`config.mk`:
```
export PLATFORM = asap7
export DESIGN_NAME = pid_sequencer
export DESIGN_NICKNAME = d
export VERILOG_FILES = /design/src/rtl/pid_sequencer.sv
export SDC_FILE = /design/constraint.sdc
export NUM_CORES = 1
export LEC_CHECK = 0
export ABC_CLOCK_PERIOD_IN_PS = 440
export BUFFER_PORTS_ARGS = -buffer_cell BUFx4_ASAP7_75t_R
export CAP_MARGIN = 20
export CORE_AREA = 2 2 16.2 16.4
export CORNER = TC
export CTS_BUF_LIST = BUFx4_ASAP7_75t_R BUFx8_ASAP7_75t_R
export CTS_CLUSTER_DIAMETER = 40
export DETAILED_ROUTE_END_ITERATION = 16
export DIE_AREA = 0 0 18.2 18.4
export GPL_TIMING_DRIVEN = 0
export PLACE_DENSITY = 0.78
export SLEW_MARGIN = 0
export SYNTH_ARGS = -nofsm -noshare
export SYNTH_HDL_FRONTEND = slang
export SYNTH_SLANG_ARGS = --single-unit
```
`constraint.sdc`:
```
# times in ps, capacitances in fF
create_clock -name clk -period 440 [get_ports clk]
set_clock_uncertainty 10 [all_clocks]
set_input_delay 44 -clock clk [delete_from_list [all_inputs] [get_ports clk]]
set_output_delay 44 -clock clk [all_outputs]
set_load 3 [all_outputs]
```
`src/rtl/pid_sequencer.sv`:
```
// pid_sequencer: sample-rate sequencer for an external PID datapath.
// Each sample it requests a measurement, latches the setpoint and gains,
// steps the datapath once, then saturates and publishes the control word.
// Optional measurement timeout: define PID_SEQ_TIMEOUT_EN to enable it.
// When it is undefined, WAIT_MEAS waits indefinitely and fault stays 0.
module pid_sequencer #(
   parameter int unsigned SAMPLE_DIV     = 100000,
   parameter int unsigned PV_WIDTH       = 9,
   parameter int unsigned GAIN_WIDTH     = 16,
   parameter int unsigned CONTROL_WIDTH  = 16,
   parameter int          CTRL_LIMIT     = 1000,
   parameter int unsigned TIMEOUT_CYCLES = 50000
) (
   input  logic                            clk,
   input  logic                            reset,
   input  logic                            run_i,
   input  logic [PV_WIDTH-1:0]             setpoint_i,
   output logic                            meas_req_o,
   input  logic                            meas_valid_i,
   input  logic [PV_WIDTH-1:0]             meas_data_i,
   input  logic                            gain_wr_i,
   input  logic [1:0]                      gain_sel_i,
   input  logic [GAIN_WIDTH-1:0]           gain_data_i,
   output logic                            pid_en_o,
   output logic                            pid_clk_en_o,
   output logic [PV_WIDTH-1:0]             pid_setpoint_o,
   output logic [PV_WIDTH-1:0]             pid_feedback_o,
   output logic [GAIN_WIDTH-1:0]           pid_k_p_o,
   output logic [GAIN_WIDTH-1:0]           pid_k_i_o,
   output logic [GAIN_WIDTH-1:0]           pid_k_d_o,
   input  logic signed [CONTROL_WIDTH-1:0] pid_control_i,
   output logic signed [CONTROL_WIDTH-1:0] ctrl_out_o,
   output logic                            ctrl_valid_o,
   output logic                            busy_o,
   output logic                            overrun_o,
   output logic                            fault_o
);

   localparam int unsigned CntW = (SAMPLE_DIV > 1) ? $clog2(SAMPLE_DIV) : 1;

   // Reject configurations the sequencer cannot honour.
   if (SAMPLE_DIV < 8 || TIMEOUT_CYCLES < 1) begin : g_param_check
      $error("pid_sequencer: SAMPLE_DIV must be >= 8 and TIMEOUT_CYCLES >= 1");
   end

   typedef enum logic [2:0] {
      StIdle,
      StWaitTick,
      StReq,
      StWaitMeas,
      StStep,
      StCapture,
      StOut
   } state_e;

   state_e                            state_q, state_d;
   logic [CntW-1:0]                   cnt_q, cnt_d;
   logic                              tick;
   logic                              tmo_hit;
   logic                              overrun_q, overrun_d;
   logic [PV_WIDTH-1:0]               setpoint_q, setpoint_d;
   logic [PV_WIDTH-1:0]               feedback_q, feedback_d;
   logic [GAIN_WIDTH-1:0]             kp_sh_q, kp_sh_d, ki_sh_q, ki_sh_d, kd_sh_q, kd_sh_d;
   logic [GAIN_WIDTH-1:0]             kp_q, kp_d, ki_q, ki_d, kd_q, kd_d;
   logic signed [CONTROL_WIDTH-1:0]   ctrl_q, ctrl_d;
   logic signed [CONTROL_WIDTH-1:0]   lim_pos, lim_neg, ctrl_sat;

   // Sample counter: free-runs while enabled, tick on the terminal count.
   always_comb begin
      tick  = run_i && (cnt_q == CntW'(SAMPLE_DIV - 1));
      cnt_d = cnt_q + CntW'(1);
      if (!run_i || tick) begin
         cnt_d = '0;
      end
   end

   // Clamp the datapath result to the symmetric control range.
   always_comb begin
      lim_pos  = CONTROL_WIDTH'(CTRL_LIMIT);
      lim_neg  = -lim_pos;
      ctrl_sat = pid_control_i;
      if (pid_control_i > lim_pos) begin
         ctrl_sat = lim_pos;
      end else if (pid_control_i < lim_neg) begin
         ctrl_sat = lim_neg;
      end
   end

   // Shadow gains accept writes in any state; selector 3 is a no-op.
   always_comb begin
      kp_sh_d = kp_sh_q;
      ki_sh_d = ki_sh_q;
      kd_sh_d = kd_sh_q;
      if (gain_wr_i) begin
         case (gain_sel_i)
            2'd0:    kp_sh_d = gain_data_i;
            2'd1:    ki_sh_d = gain_data_i;
            2'd2:    kd_sh_d = gain_data_i;
            default: ;
         endcase
      end
   end

`ifdef PID_SEQ_TIMEOUT_EN
   localparam int unsigned TmoW = $clog2(TIMEOUT_CYCLES + 1);

   logic [TmoW-1:0] tmo_q, tmo_d;
   logic            fault_q, fault_d;

   // Measurement watchdog: counts cycles spent in WAIT_MEAS; fault is sticky until run drops.
   always_comb begin
      tmo_d   = (state_q == StWaitMeas) ? tmo_q + TmoW'(1) : '0;
      tmo_hit = (state_q == StWaitMeas) && !meas_valid_i && (tmo_q == TmoW'(TIMEOUT_CYCLES - 1));
      fault_d = run_i ? (fault_q | tmo_hit) : 1'b0;
   end

   // Watchdog state register.
   always_ff @(posedge clk or posedge reset) begin
      if (reset) begin
         tmo_q   <= '0;
         fault_q <= 1'b0;
      end else begin
         tmo_q   <= tmo_d;
         fault_q <= fault_d;
      end
   end

   assign fault_o = fault_q;
`else
   assign tmo_hit = 1'b0;
   assign fault_o = 1'b0;
`endif

   // Sequencer next state and the registers it loads at each phase of a sample.
   always_comb begin
      state_d    = state_q;
      overrun_d  = overrun_q;
      setpoint_d = setpoint_q;
      feedback_d = feedback_q;
      kp_d       = kp_q;
      ki_d       = ki_q;
      kd_d       = kd_q;
      ctrl_d     = ctrl_q;
      if (!run_i) begin
         state_d   = StIdle;
         overrun_d = 1'b0;
      end else begin
         // A tick while a sample is still in flight is dropped.
         if (tick && state_q != StIdle && state_q != StWaitTick) begin
            overrun_d = 1'b1;
         end
         case (state_q)
            StIdle: state_d = StWaitTick;
            StWaitTick: begin
               if (tick) begin
                  state_d    = StReq;
                  kp_d       = kp_sh_q;
                  ki_d       = ki_sh_q;
                  kd_d       = kd_sh_q;
                  setpoint_d = setpoint_i;
               end
            end
            StReq: state_d = StWaitMeas;
            StWaitMeas: begin
               if (meas_valid_i) begin
                  feedback_d = meas_data_i;
                  state_d    = StStep;
               end else if (tmo_hit) begin
                  state_d = StWaitTick;
               end
            end
            StStep: state_d = StCapture;
            StCapture: begin
               ctrl_d  = ctrl_sat;
               state_d = StOut;
            end
            StOut:   state_d = StWaitTick;
            default: state_d = StIdle;
         endcase
      end
   end

   // State and datapath-facing registers.
   always_ff @(posedge clk or posedge reset) begin
      if (reset) begin
         state_q    <= StIdle;
         cnt_q      <= '0;
         overrun_q  <= 1'b0;
         setpoint_q <= '0;
         feedback_q <= '0;
         kp_sh_q    <= '0;
         ki_sh_q    <= '0;
         kd_sh_q    <= '0;
         kp_q       <= '0;
         ki_q       <= '0;
         kd_q       <= '0;
         ctrl_q     <= '0;
      end else begin
         state_q    <= state_d;
         cnt_q      <= cnt_d;
         overrun_q  <= overrun_d;
         setpoint_q <= setpoint_d;
         feedback_q <= feedback_d;
         kp_sh_q    <= kp_sh_d;
         ki_sh_q    <= ki_sh_d;
         kd_sh_q    <= kd_sh_d;
         kp_q       <= kp_d;
         ki_q       <= ki_d;
         kd_q       <= kd_d;
         ctrl_q     <= ctrl_d;
      end
   end

   assign meas_req_o     = (state_q == StReq);
   assign pid_clk_en_o   = (state_q == StStep);
   assign ctrl_valid_o   = (state_q == StOut);
   assign pid_en_o       = (state_q != StIdle);
   assign busy_o         = (state_q != StIdle) && (state_q != StWaitTick);
   assign overrun_o      = overrun_q;
   assign pid_setpoint_o = setpoint_q;
   assign pid_feedback_o = feedback_q;
   assign pid_k_p_o      = kp_q;
   assign pid_k_i_o      = ki_q;
   assign pid_k_d_o      = kd_q;
   assign ctrl_out_o     = ctrl_q;

endmodule

```
-- Word-level counts from Yosys, hierarchy flattened
Cells that the tools add are included.
Widths: inputs -> output; s select.
- register bits after elaboration: 151
- input bits: 57
- output and inout port bits: 89
- $add $sub $neg: 1
- order comparisons: 2
- equality and inequality tests: 13
- mux-type cells: 9
- reduce and logical (&&, ||, !) cells: 17
- operators by type and width (kind ; number):
    $mux 16 ; 2
    $pmux 3 s6 ; 1
    $add 17x1->17 const B ; 1
    $eq 17x17->1 const B ; 1
    $mux 17 ; 1
    $gt 16x11->1 const B ; 1
    $lt 16x11->1 const B ; 1
    $reduce_and 2->1 ; 5
    $eq 3x3->1 const B ; 3
    $mux 3 ; 3
    $eq 3x2->1 const B ; 2
    $ne 3x3->1 const B ; 2
    $reduce_and 3->1 ; 2
    $logic_and 1x1->1 ; 4
    $eq 3x1->1 const B ; 1
    $logic_not 3->1 ; 1
    $ne 3x1->1 const B ; 1
    $reduce_bool 3->1 ; 1
    $eq 2x1->1 const B ; 1
    $eq 2x2->1 const B ; 1
    $logic_not 2->1 ; 1
    $mux 1 ; 2
    $ne 2x1->1 const B ; 1
    $reduce_or 2->1 ; 1
    2 further kinds ; 2

-- Logic depth before layout (Yosys ltp)
Gate-level depths: netlist (run 1).
- word-level depth: 6
- depth in mapped cells: 7
- depth with buffers taken out: 4

-- Worst setup path after synthesis (run 1)
Ideal clock, no wire load.
- kind: reg2reg
- from: register cnt_q[0]
- to: register cnt_q[8]
- library setup time: 18.7 ps
- data arrival time: 263.5 ps
- slack: 147.8 ps
- stages on the path, launching flop included: 6
- buffers on the path: 1
- clock period less this slack: 292.2 ps
- path through: DFFASRHQNx1 -> OR5x1 -> BUFx3 -> OR3x1 -> XOR2x2 -> AND2x2
- word-level cells in the longest chain between the ends: 4
- elaborated cells between the ends (all ways): 5
- ends and longest elaborated chain (element ; RTL line ; source):
    from (decl) ; 57 ; logic [CntW-1:0] cnt_q, cnt_d;
    from (signal assigned) ; 200 ; cnt_q <= cnt_d;
    branches (longest 3 deep; another with $add 17x1->17) ; -- ;
    $mux 17 (*) ; 72 ; if (!run_i || tick) begin
    net cnt_d[8] ; 57 ;
Mark *: on every way through the listed nets, which the timed path passes.
A chain may end at the register's enable or synchronous reset.

-- Worst setup path in the final report (run 1)
- from: register cnt_q[0]
- to: register kd_q[7] (netlist: pid_k_d_o[7])
- word-level cells in the longest chain between the ends: 3
- ends and longest elaborated chain (element ; RTL line ; source):
    $eq 17x17->1 ; 70 ; tick = run_i && (cnt_q == CntW'(SAMPLE_DIV - 1));
    $logic_and 1x1->1 ; 70 ;
    $reduce_and 3->1 (no line) ; -- ;
    to (signal assigned) ; 209 ; kd_q <= kd_d;
    to (decl) ; 64 ; logic [GAIN_WIDTH-1:0] kp_q, kp_d, ki_q, ki_d, kd_q, kd_d;
Every way passes these cells.

==> flow_metrics.py, run 1 <==
metrics = {
    "yosys": {
        "synth_ff_type": "DFFASRHQNx1",
        "yosys-top-cells-count": "DFFASRHQNx1, INVx1, OA21x2",
        "synthCells": 696,
        "ys_ff_latch": 146,
        "synth.area.top_cells": "DFFASRHQNx1, OA21x2, OR5x1",
        "yosys.area.top_type": "DFFASRHQNx1",
        "ys_async_sr_fraction_pct": 100.0,
        "seq_area_frac_synth_pct": 53.88,
        "yosysUniqueCellTypes": 36,
        "synth_area_per_cell_um2": 0.1476,
        "netlist_area_um2": 102.7,
        "yosys_warnings": 1,
        "synth_top_area_share_pct": 53.88,
        "yosysMostFrequentCell": "DFFASRHQNx1",
    },
    "routing": {
        "antenna_left": 0,
        "dr.pass1.iters": 4,
        "m2_length_um": 828,
        "wl_m4_um": 297,
        "routed-wl-m3_um": 1195,
        "via_per_inst": 6.751,
        "vias": 7960,
        "drtIter0Drc": 224,
        "finalWirelength_um": 2474,
        "routedWlPerCell_um": 2.098,
        "drc_errors": 0,
    },
    "sta": {
        "max_freq_mhz": 3014,
        "setup_viol": 0,
        "setup_tns_ps": 0,
        "finalCritPeriodShare_pct": 75.40,
        "slew_violations": 0,
        "rsz0062_at_grt": "no",
        "hold_violations": 0,
        "fin_crit_ps": 331.7,
        "slew-limit-headroom_pct": 70.45,
        "tightest_slew_ps": 94.55,
    },
    "cts": {
        "htree_levels": 4,
        "cts_resized": 0,
        "postCtsHoldBufs": 46,
        "cts_inserted_buffers": 17,
        "cts_root_buf": "BUFx4",
        "cts_setup_buffers": 0,
        "cts_tree": "built",
        "clock-sinks": 146,
        "clk_pin_slew_ps": 16,
        "clk_latency_ps": 78,
        "clk_path_buf_depth": 2,
    },
    "global_routing": {
        "overflow": 0,
        "grt_pass1_wl_um": 3749,
        "grt_max_degree": 43,
        "gr-usage-all-layers_pct": 8.808,
        "grt_pass1_vias": 7072,
    },
    "power": {
        "power.density_nw_per_um2": 5764,
        "p_total_uw": 786.7,
        "power_leakage_nw": 112.9,
        "irDropWorstVdd_mv": 2.171,
    },
    "cells_and_area": {
        "finalInstanceArea_um2": 136.5,
        "antenna_cells": 0,
        "fin_nets": 1119,
        "fin_util_pct": 68.70,
        "drive_above_1_share_pct": 40.37,
        "synthToLayoutAreaGrowth_pct": 32.86,
    },
    "setup_path": {
        "critical_path.max_fanout": 10,
        "crit_arrival_ps": 381,
        "cp-end-kind": "flip-flop",
        "start_kind": "flip-flop",
        "critical_path_class": "reg -> reg",
        "crit_required_ps": 489,
    },
    "flow_run": {
        "drv_cap": 0,
    },
    "placement": {
        "place.gp.congestion": 0.5870,
        "place_area_um2": 127.9,
        "dp_hpwl_um": 1858,
        "port_buffers": 143,
    },
    "floorplan": {
        "die_x_um": 18.20,
        "start_util_pct": 51.71,
        "rows": 52,
        "die_area_um2": 334.9,
        "ios": 146,
        "dieHeight_um": 18.40,
        "fp.coreArea_um2": 198.6,
    },
    "worst_hold_path": {
        "min_path_type": "in -> reg",
    },
    "status": {
        "status": "finished, final reports clean",
    },
}
-- power breakdown --
group	switching [mW]	leakage, nW	internal [mW]
clock network	0.146	5.82	0.172
logic	0.0696	83.1	0.0721
registers	0.0199	24.0	0.308
total	0.235	113	0.551
-- stage by stage --
step                      setup slack [ps]  hold slack (ps)  std cells
after floorplan                      147.8            37.41        841
after global placement               113.7            46.60       1088
after detailed placement             116.1            47.38       1091
after CTS                            111.4           0.3529       1169
after global routing                 103.0         -0.01149       1179
final                                108.3            3.756       1179
-- area by class of cell --
| type | instances | area (µm²) |
|---|---|---|
| multi-input cells | 349 | 36.16 |
| clock inverters | 9 | 0.6561 |
| flip-flops and latches | 146 | 55.35 |
| fillers | 1033 | 62.17 |
| tie cells | 147 | 6.430 |
| plain buffers | 56 | 4.811 |
| well taps | 104 | 3.033 |
| clock buffers | 23 | 3.805 |
| inverters | 143 | 6.357 |
| repair buffers | 202 | 19.87 |
-- cell families after synthesis --
group	Yosys count	share of synthesized area (%)
xor gates and xnor gates	4	0.6246
AOI/OAI and AO/OA	151	15.70
other	2	0.08517
buffers and inverters	199	10.83
DFF	146	53.88
and+or+nand+nor	194	18.88
-- placed cells by master, fill, tap and decap left out, drive strengths merged --
master and count:
XOR2 3, AND5 4, TIEHI 146, BUF 281, NAND2 68, AO32 3
OR4 7, DFFASRHQN 146, AND4 4, AO22 1, OAI22 1, OAI21 10
OA31 2, AOI22 6, AND2 8, NOR2 3, AO21 6, OR5 64
TIELO 1, OR3 13, NAND3 1, NOR3 2, OR2 5, OA211 2
AND3 15, OA21 119, AOI21 1, XNOR2 1, INV 152
-- path summary, 6_finish.rpt --
| kind | start | end | slack (ps) | cells after the start |
|---|---|---|---|---|
| setup / recovery | cnt_q[0] | pid_k_d_o[7] | 108 | 6 |
| hold / removal | meas_data_i[1] | pid_feedback_o[1] | 4 | 3 |
| setup reg to reg | cnt_q[0] | pid_k_d_o[7] | 108 | 6 |
| hold reg to reg | ctrl_out_o[7] | ctrl_out_o[7] | 46 | 1 |
| max in group asynchronous | reset | pid_k_i_o[6] | 289 | 6 |
| min in group asynchronous | reset | pid_setpoint_o[0] | 9 | 4 |
-- flip-flops by register name (all words and copies together), names as in the netlist --
signal	count
ctrl_out_o	11
pid_k_p_o	16
kp_sh_q	16
pid_k_i_o	16
ki_sh_q	16
pid_feedback_o	9
cnt_q	17
pid_k_d_o	16
overrun_o	1
pid_setpoint_o	9
kd_sh_q	16
state_q	3
-- critical path, stage by stage (launching register included) --
cell	delay, ps
DFFASRHQNx1	77
OR5x1	78
INVx2	18
AND4x1	40
BUFx4f	31
BUFx3	31
OA21x2	25
-- layer usage --
metal	track usage (%)	vias up	part of all wire, %
M6	0	0	0
M2	19.73	4300	33
M7	0	-	0
M3	17.06	617	48
M5	3.943	0	6.1
M1	-	2909	-
M4	2.658	134	12
Power figures use the tool's default switching activity.
==> run 2, diff against run 1 <==
ABC_AREA = 1   (was default)
ABC_CLOCK_PERIOD_IN_PS = 310   (was 440)
CORE_AREA = 2 2 16.3 16.5   (was 2 2 16.2 16.4)
DIE_AREA = 0 0 18.3 18.5   (was 0 0 18.2 18.4)
PLACE_DENSITY = 0.8   (was 0.78)
clock period = 310 ps   (was 440 ps; I/O delays follow)
==> run 2 against run 1 <==
  * Utilization rose by 4.6 points
  * Wire length fell by 3.2%
  * Area after synthesis grew 9.3%
  * Sequential power increased by 81%
  * Register-to-register slack worse by 96 ps
  * Worst setup slack worse by 96 ps
  * Global-route usage shrank 0.056 points
  * Clock-buffer cell count is 3 lower
  * Cell area up 9.1%
  * Combinational power grew to 3.9 times the previous value
  * Largest power group unchanged
  * Power up 100%
  * Critical endpoint is now pid_k_d_o[2]
==> flow_metrics.py, run 2 <==
metrics = {
    "status": {
        "status": "finished, final reports clean",
    },
    "cts": {
        "cts_resized": 0,
        "cts_root_buf": "BUFx4",
        "cts_inserted_buffers": 17,
        "clk_path_buf_depth": 2,
        "clk_latency_ps": 79,
        "cts_tree": "built",
        "htree_levels": 4,
        "clk_pin_slew_ps": 18,
        "clock-sinks": 146,
    },
    "power": {
        "power_leakage_nw": 121.2,
        "power.density_nw_per_um2": 10660,
        "irDropWorstVdd_mv": 5.031,
    },
    "setup_path": {
        "critical_path.max_fanout": 10,
        "crit_arrival_ps": 347,
        "timing.critical_path.from": "cnt_q[7]",
        "critical_path_class": "reg -> reg",
        "rr_startpoint": "cnt_q[7]",
        "reg2reg_depth": 9,
        "cp-end-kind": "flip-flop",
        "start_kind": "flip-flop",
        "crit_required_ps": 358,
    },
    "sta": {
        "setup_tns_ps": 0,
        "slew-limit-headroom_pct": 66.05,
        "finalCritPeriodShare_pct": 96.18,
        "tightest_slew_ps": 108.7,
        "fin_crit_ps": 298.2,
        "whs_ps": 2.899,
        "setup_viol": 0,
        "hold_violations": 0,
        "slew_violations": 0,
        "max_freq_mhz": 3354,
    },
    "cells_and_area": {
        "fin_nets": 1208,
        "synthToLayoutAreaGrowth_pct": 32.58,
        "final_common_cell": "INVx1",
        "drive_above_1_share_pct": 32.65,
        "mostFrequentLayoutCells": "INVx1, BUFx4, DFFASRHQNx1, TIEHIx1, BUFx2",
        "largest_register_ffs": 17,
        "multi_input_area_um2": 45.99,
        "nFillCells": 973,
        "antenna_cells": 0,
        "top_register": "cnt_q",
        "regArea_um2": 55.35,
    },
    "yosys": {
        "synthCells": 742,
        "yosys.area.top_type": "DFFASRHQNx1",
        "ys_ff_latch": 146,
        "synth_ff_type": "DFFASRHQNx1",
        "seq_area_frac_synth_pct": 49.28,
        "yosysMostFrequentCell": "INVx1",
        "ys_async_sr_fraction_pct": 100.0,
        "yosysUniqueCellTypes": 30,
        "yosys-top-cells-count": "INVx1, DFFASRHQNx1, NOR2x1, OAI21x1, NAND2x1",
        "synth.area.top_cells": "DFFASRHQNx1, OAI21x1, NAND3x1",
        "synth_top_area_share_pct": 49.28,
        "netlist_area_um2": 112.3,
        "yosys_warnings": 1,
        "synth_area_per_cell_um2": 0.1514,
    },
    "floorplan": {
        "rows": 53,
        "dieHeight_um": 18.50,
        "die_x_um": 18.30,
        "start_util_pct": 55.26,
        "ios": 146,
        "die_area_um2": 338.6,
        "fp.coreArea_um2": 203.2,
    },
    "routing": {
        "m2_length_um": 848,
        "highest_layer": "M6",
        "finalWirelength_um": 2394,
        "wl_m4_um": 234,
        "antenna_left": 0,
        "vias": 7808,
        "drc_errors": 0,
        "routedWlPerCell_um": 1.885,
        "via_per_inst": 6.148,
        "dr.pass1.iters": 4,
        "drtIter0Drc": 191,
        "routed-wl-m3_um": 1213,
    },
    "worst_hold_path": {
        "min_from": "pid_control_i[10]",
        "min_path_cells": 4,
        "min_path_type": "in -> reg",
    },
    "placement": {
        "place.gp.congestion": 0.5617,
        "port_buffers": 143,
        "dp_hpwl_um": 1774,
    },
    "global_routing": {
        "gr-usage-all-layers_pct": 8.752,
        "grt_pass1_wl_um": 3854,
        "grt_max_degree": 56,
        "grt_pass1_vias": 7242,
        "overflow": 0,
    },
    "flow_run": {
        "drv_cap": 0,
    },
}
run 2: changes by cell type after synthesis, sizes merged, moves of 8 or more:
cell / before / now
AO21: 6 / 44
NAND3: 1 / 67
NOR2: 3 / 74
AND3: 15 / 28
OA21: 119 / 17
OAI21: 10 / 71
BUF: 56 / 38
OR3: 13 / 5
INV: 143 / 160
NAND2: 68 / 52
AOI21: 1 / 17
OR5: 64 / 0
run 2: critical path, cell delays in order, from the launching register on:
cell         delay [ps]
DFFASRHQNx1          76
INVx2                18
NAND2x1              15
NOR2x1               19
NAND2x2              17
NOR2x1               15
AND3x1               27
BUFx6f               28
BUFx4f               30
OAI21x1              17
run 2: path summary, 6_finish.rpt:
check / end / slack, ps
max in group asynchronous: pid_k_d_o[1] / 179
hold reg to reg: pid_k_d_o[6] / 46
setup reg to reg: pid_k_d_o[2] / 12
setup / recovery: pid_k_d_o[2] / 12
hold / removal: ctrl_out_o[4] / 3
min in group asynchronous: ctrl_out_o[14] / 5
run 2: logic make-up (layout without fill, tap and decap cells):
logic type / after synthesis / in the layout / share of synthesized area (%)
flops: 146 / 146 / 49.28
xor+xnor: 3 / 3 / 0.4284
buf+inv: 198 / 475 / 9.698
simple gates: 243 / 243 / 26.28
compound gates: 150 / 150 / 14.24
other cells: 2 / 147 / 0.07789
run 2: power by group:
group          switching [mW]  total, mW  internal [mW]
logic                   0.333      0.557          0.224
registers              0.0415      0.592          0.551
clock network           0.219      0.438          0.219
run 2: layout make-up:
type	instances	area share [%]
multi-input combinational	396	30.88
clock inverter	12	0.6854
tap	106	2.076
sequential	146	37.17
tie	147	4.318
clock buffer	20	2.203
buffer	38	2.575
inverter	160	4.768
timing repair buffer	245	15.32
run 2: metrics by stage:
step	std cells	setup slack, ps	area [µm²]	utilization, %	total power [mW]
floorplan	887	31.10	118.7	-	0.9823
global placement	1136	-6.624	136.4	67.09	1.130
detailed placement	1138	4.495	137.3	67.54	1.137
CTS	1264	6.194	148.4	73.03	1.588
global route	1270	-0.01754	148.9	73.27	1.635
finish	1270	11.84	148.9	73.27	1.588
run 2: layer usage:
metal,global-route usage [%],vias up
M7,0,-
M6,0,0
M5,2.700,2
M4,2.744,106
M3,18.02,499
M2,19.27,4252
M1,-,2949
run 2: repair_timing:
action	in CTS	in global routing
endpoints found under the setup margin	0	21
hold endpoints to repair	127	2
hold buffers	94	2
setup buffers	0	4
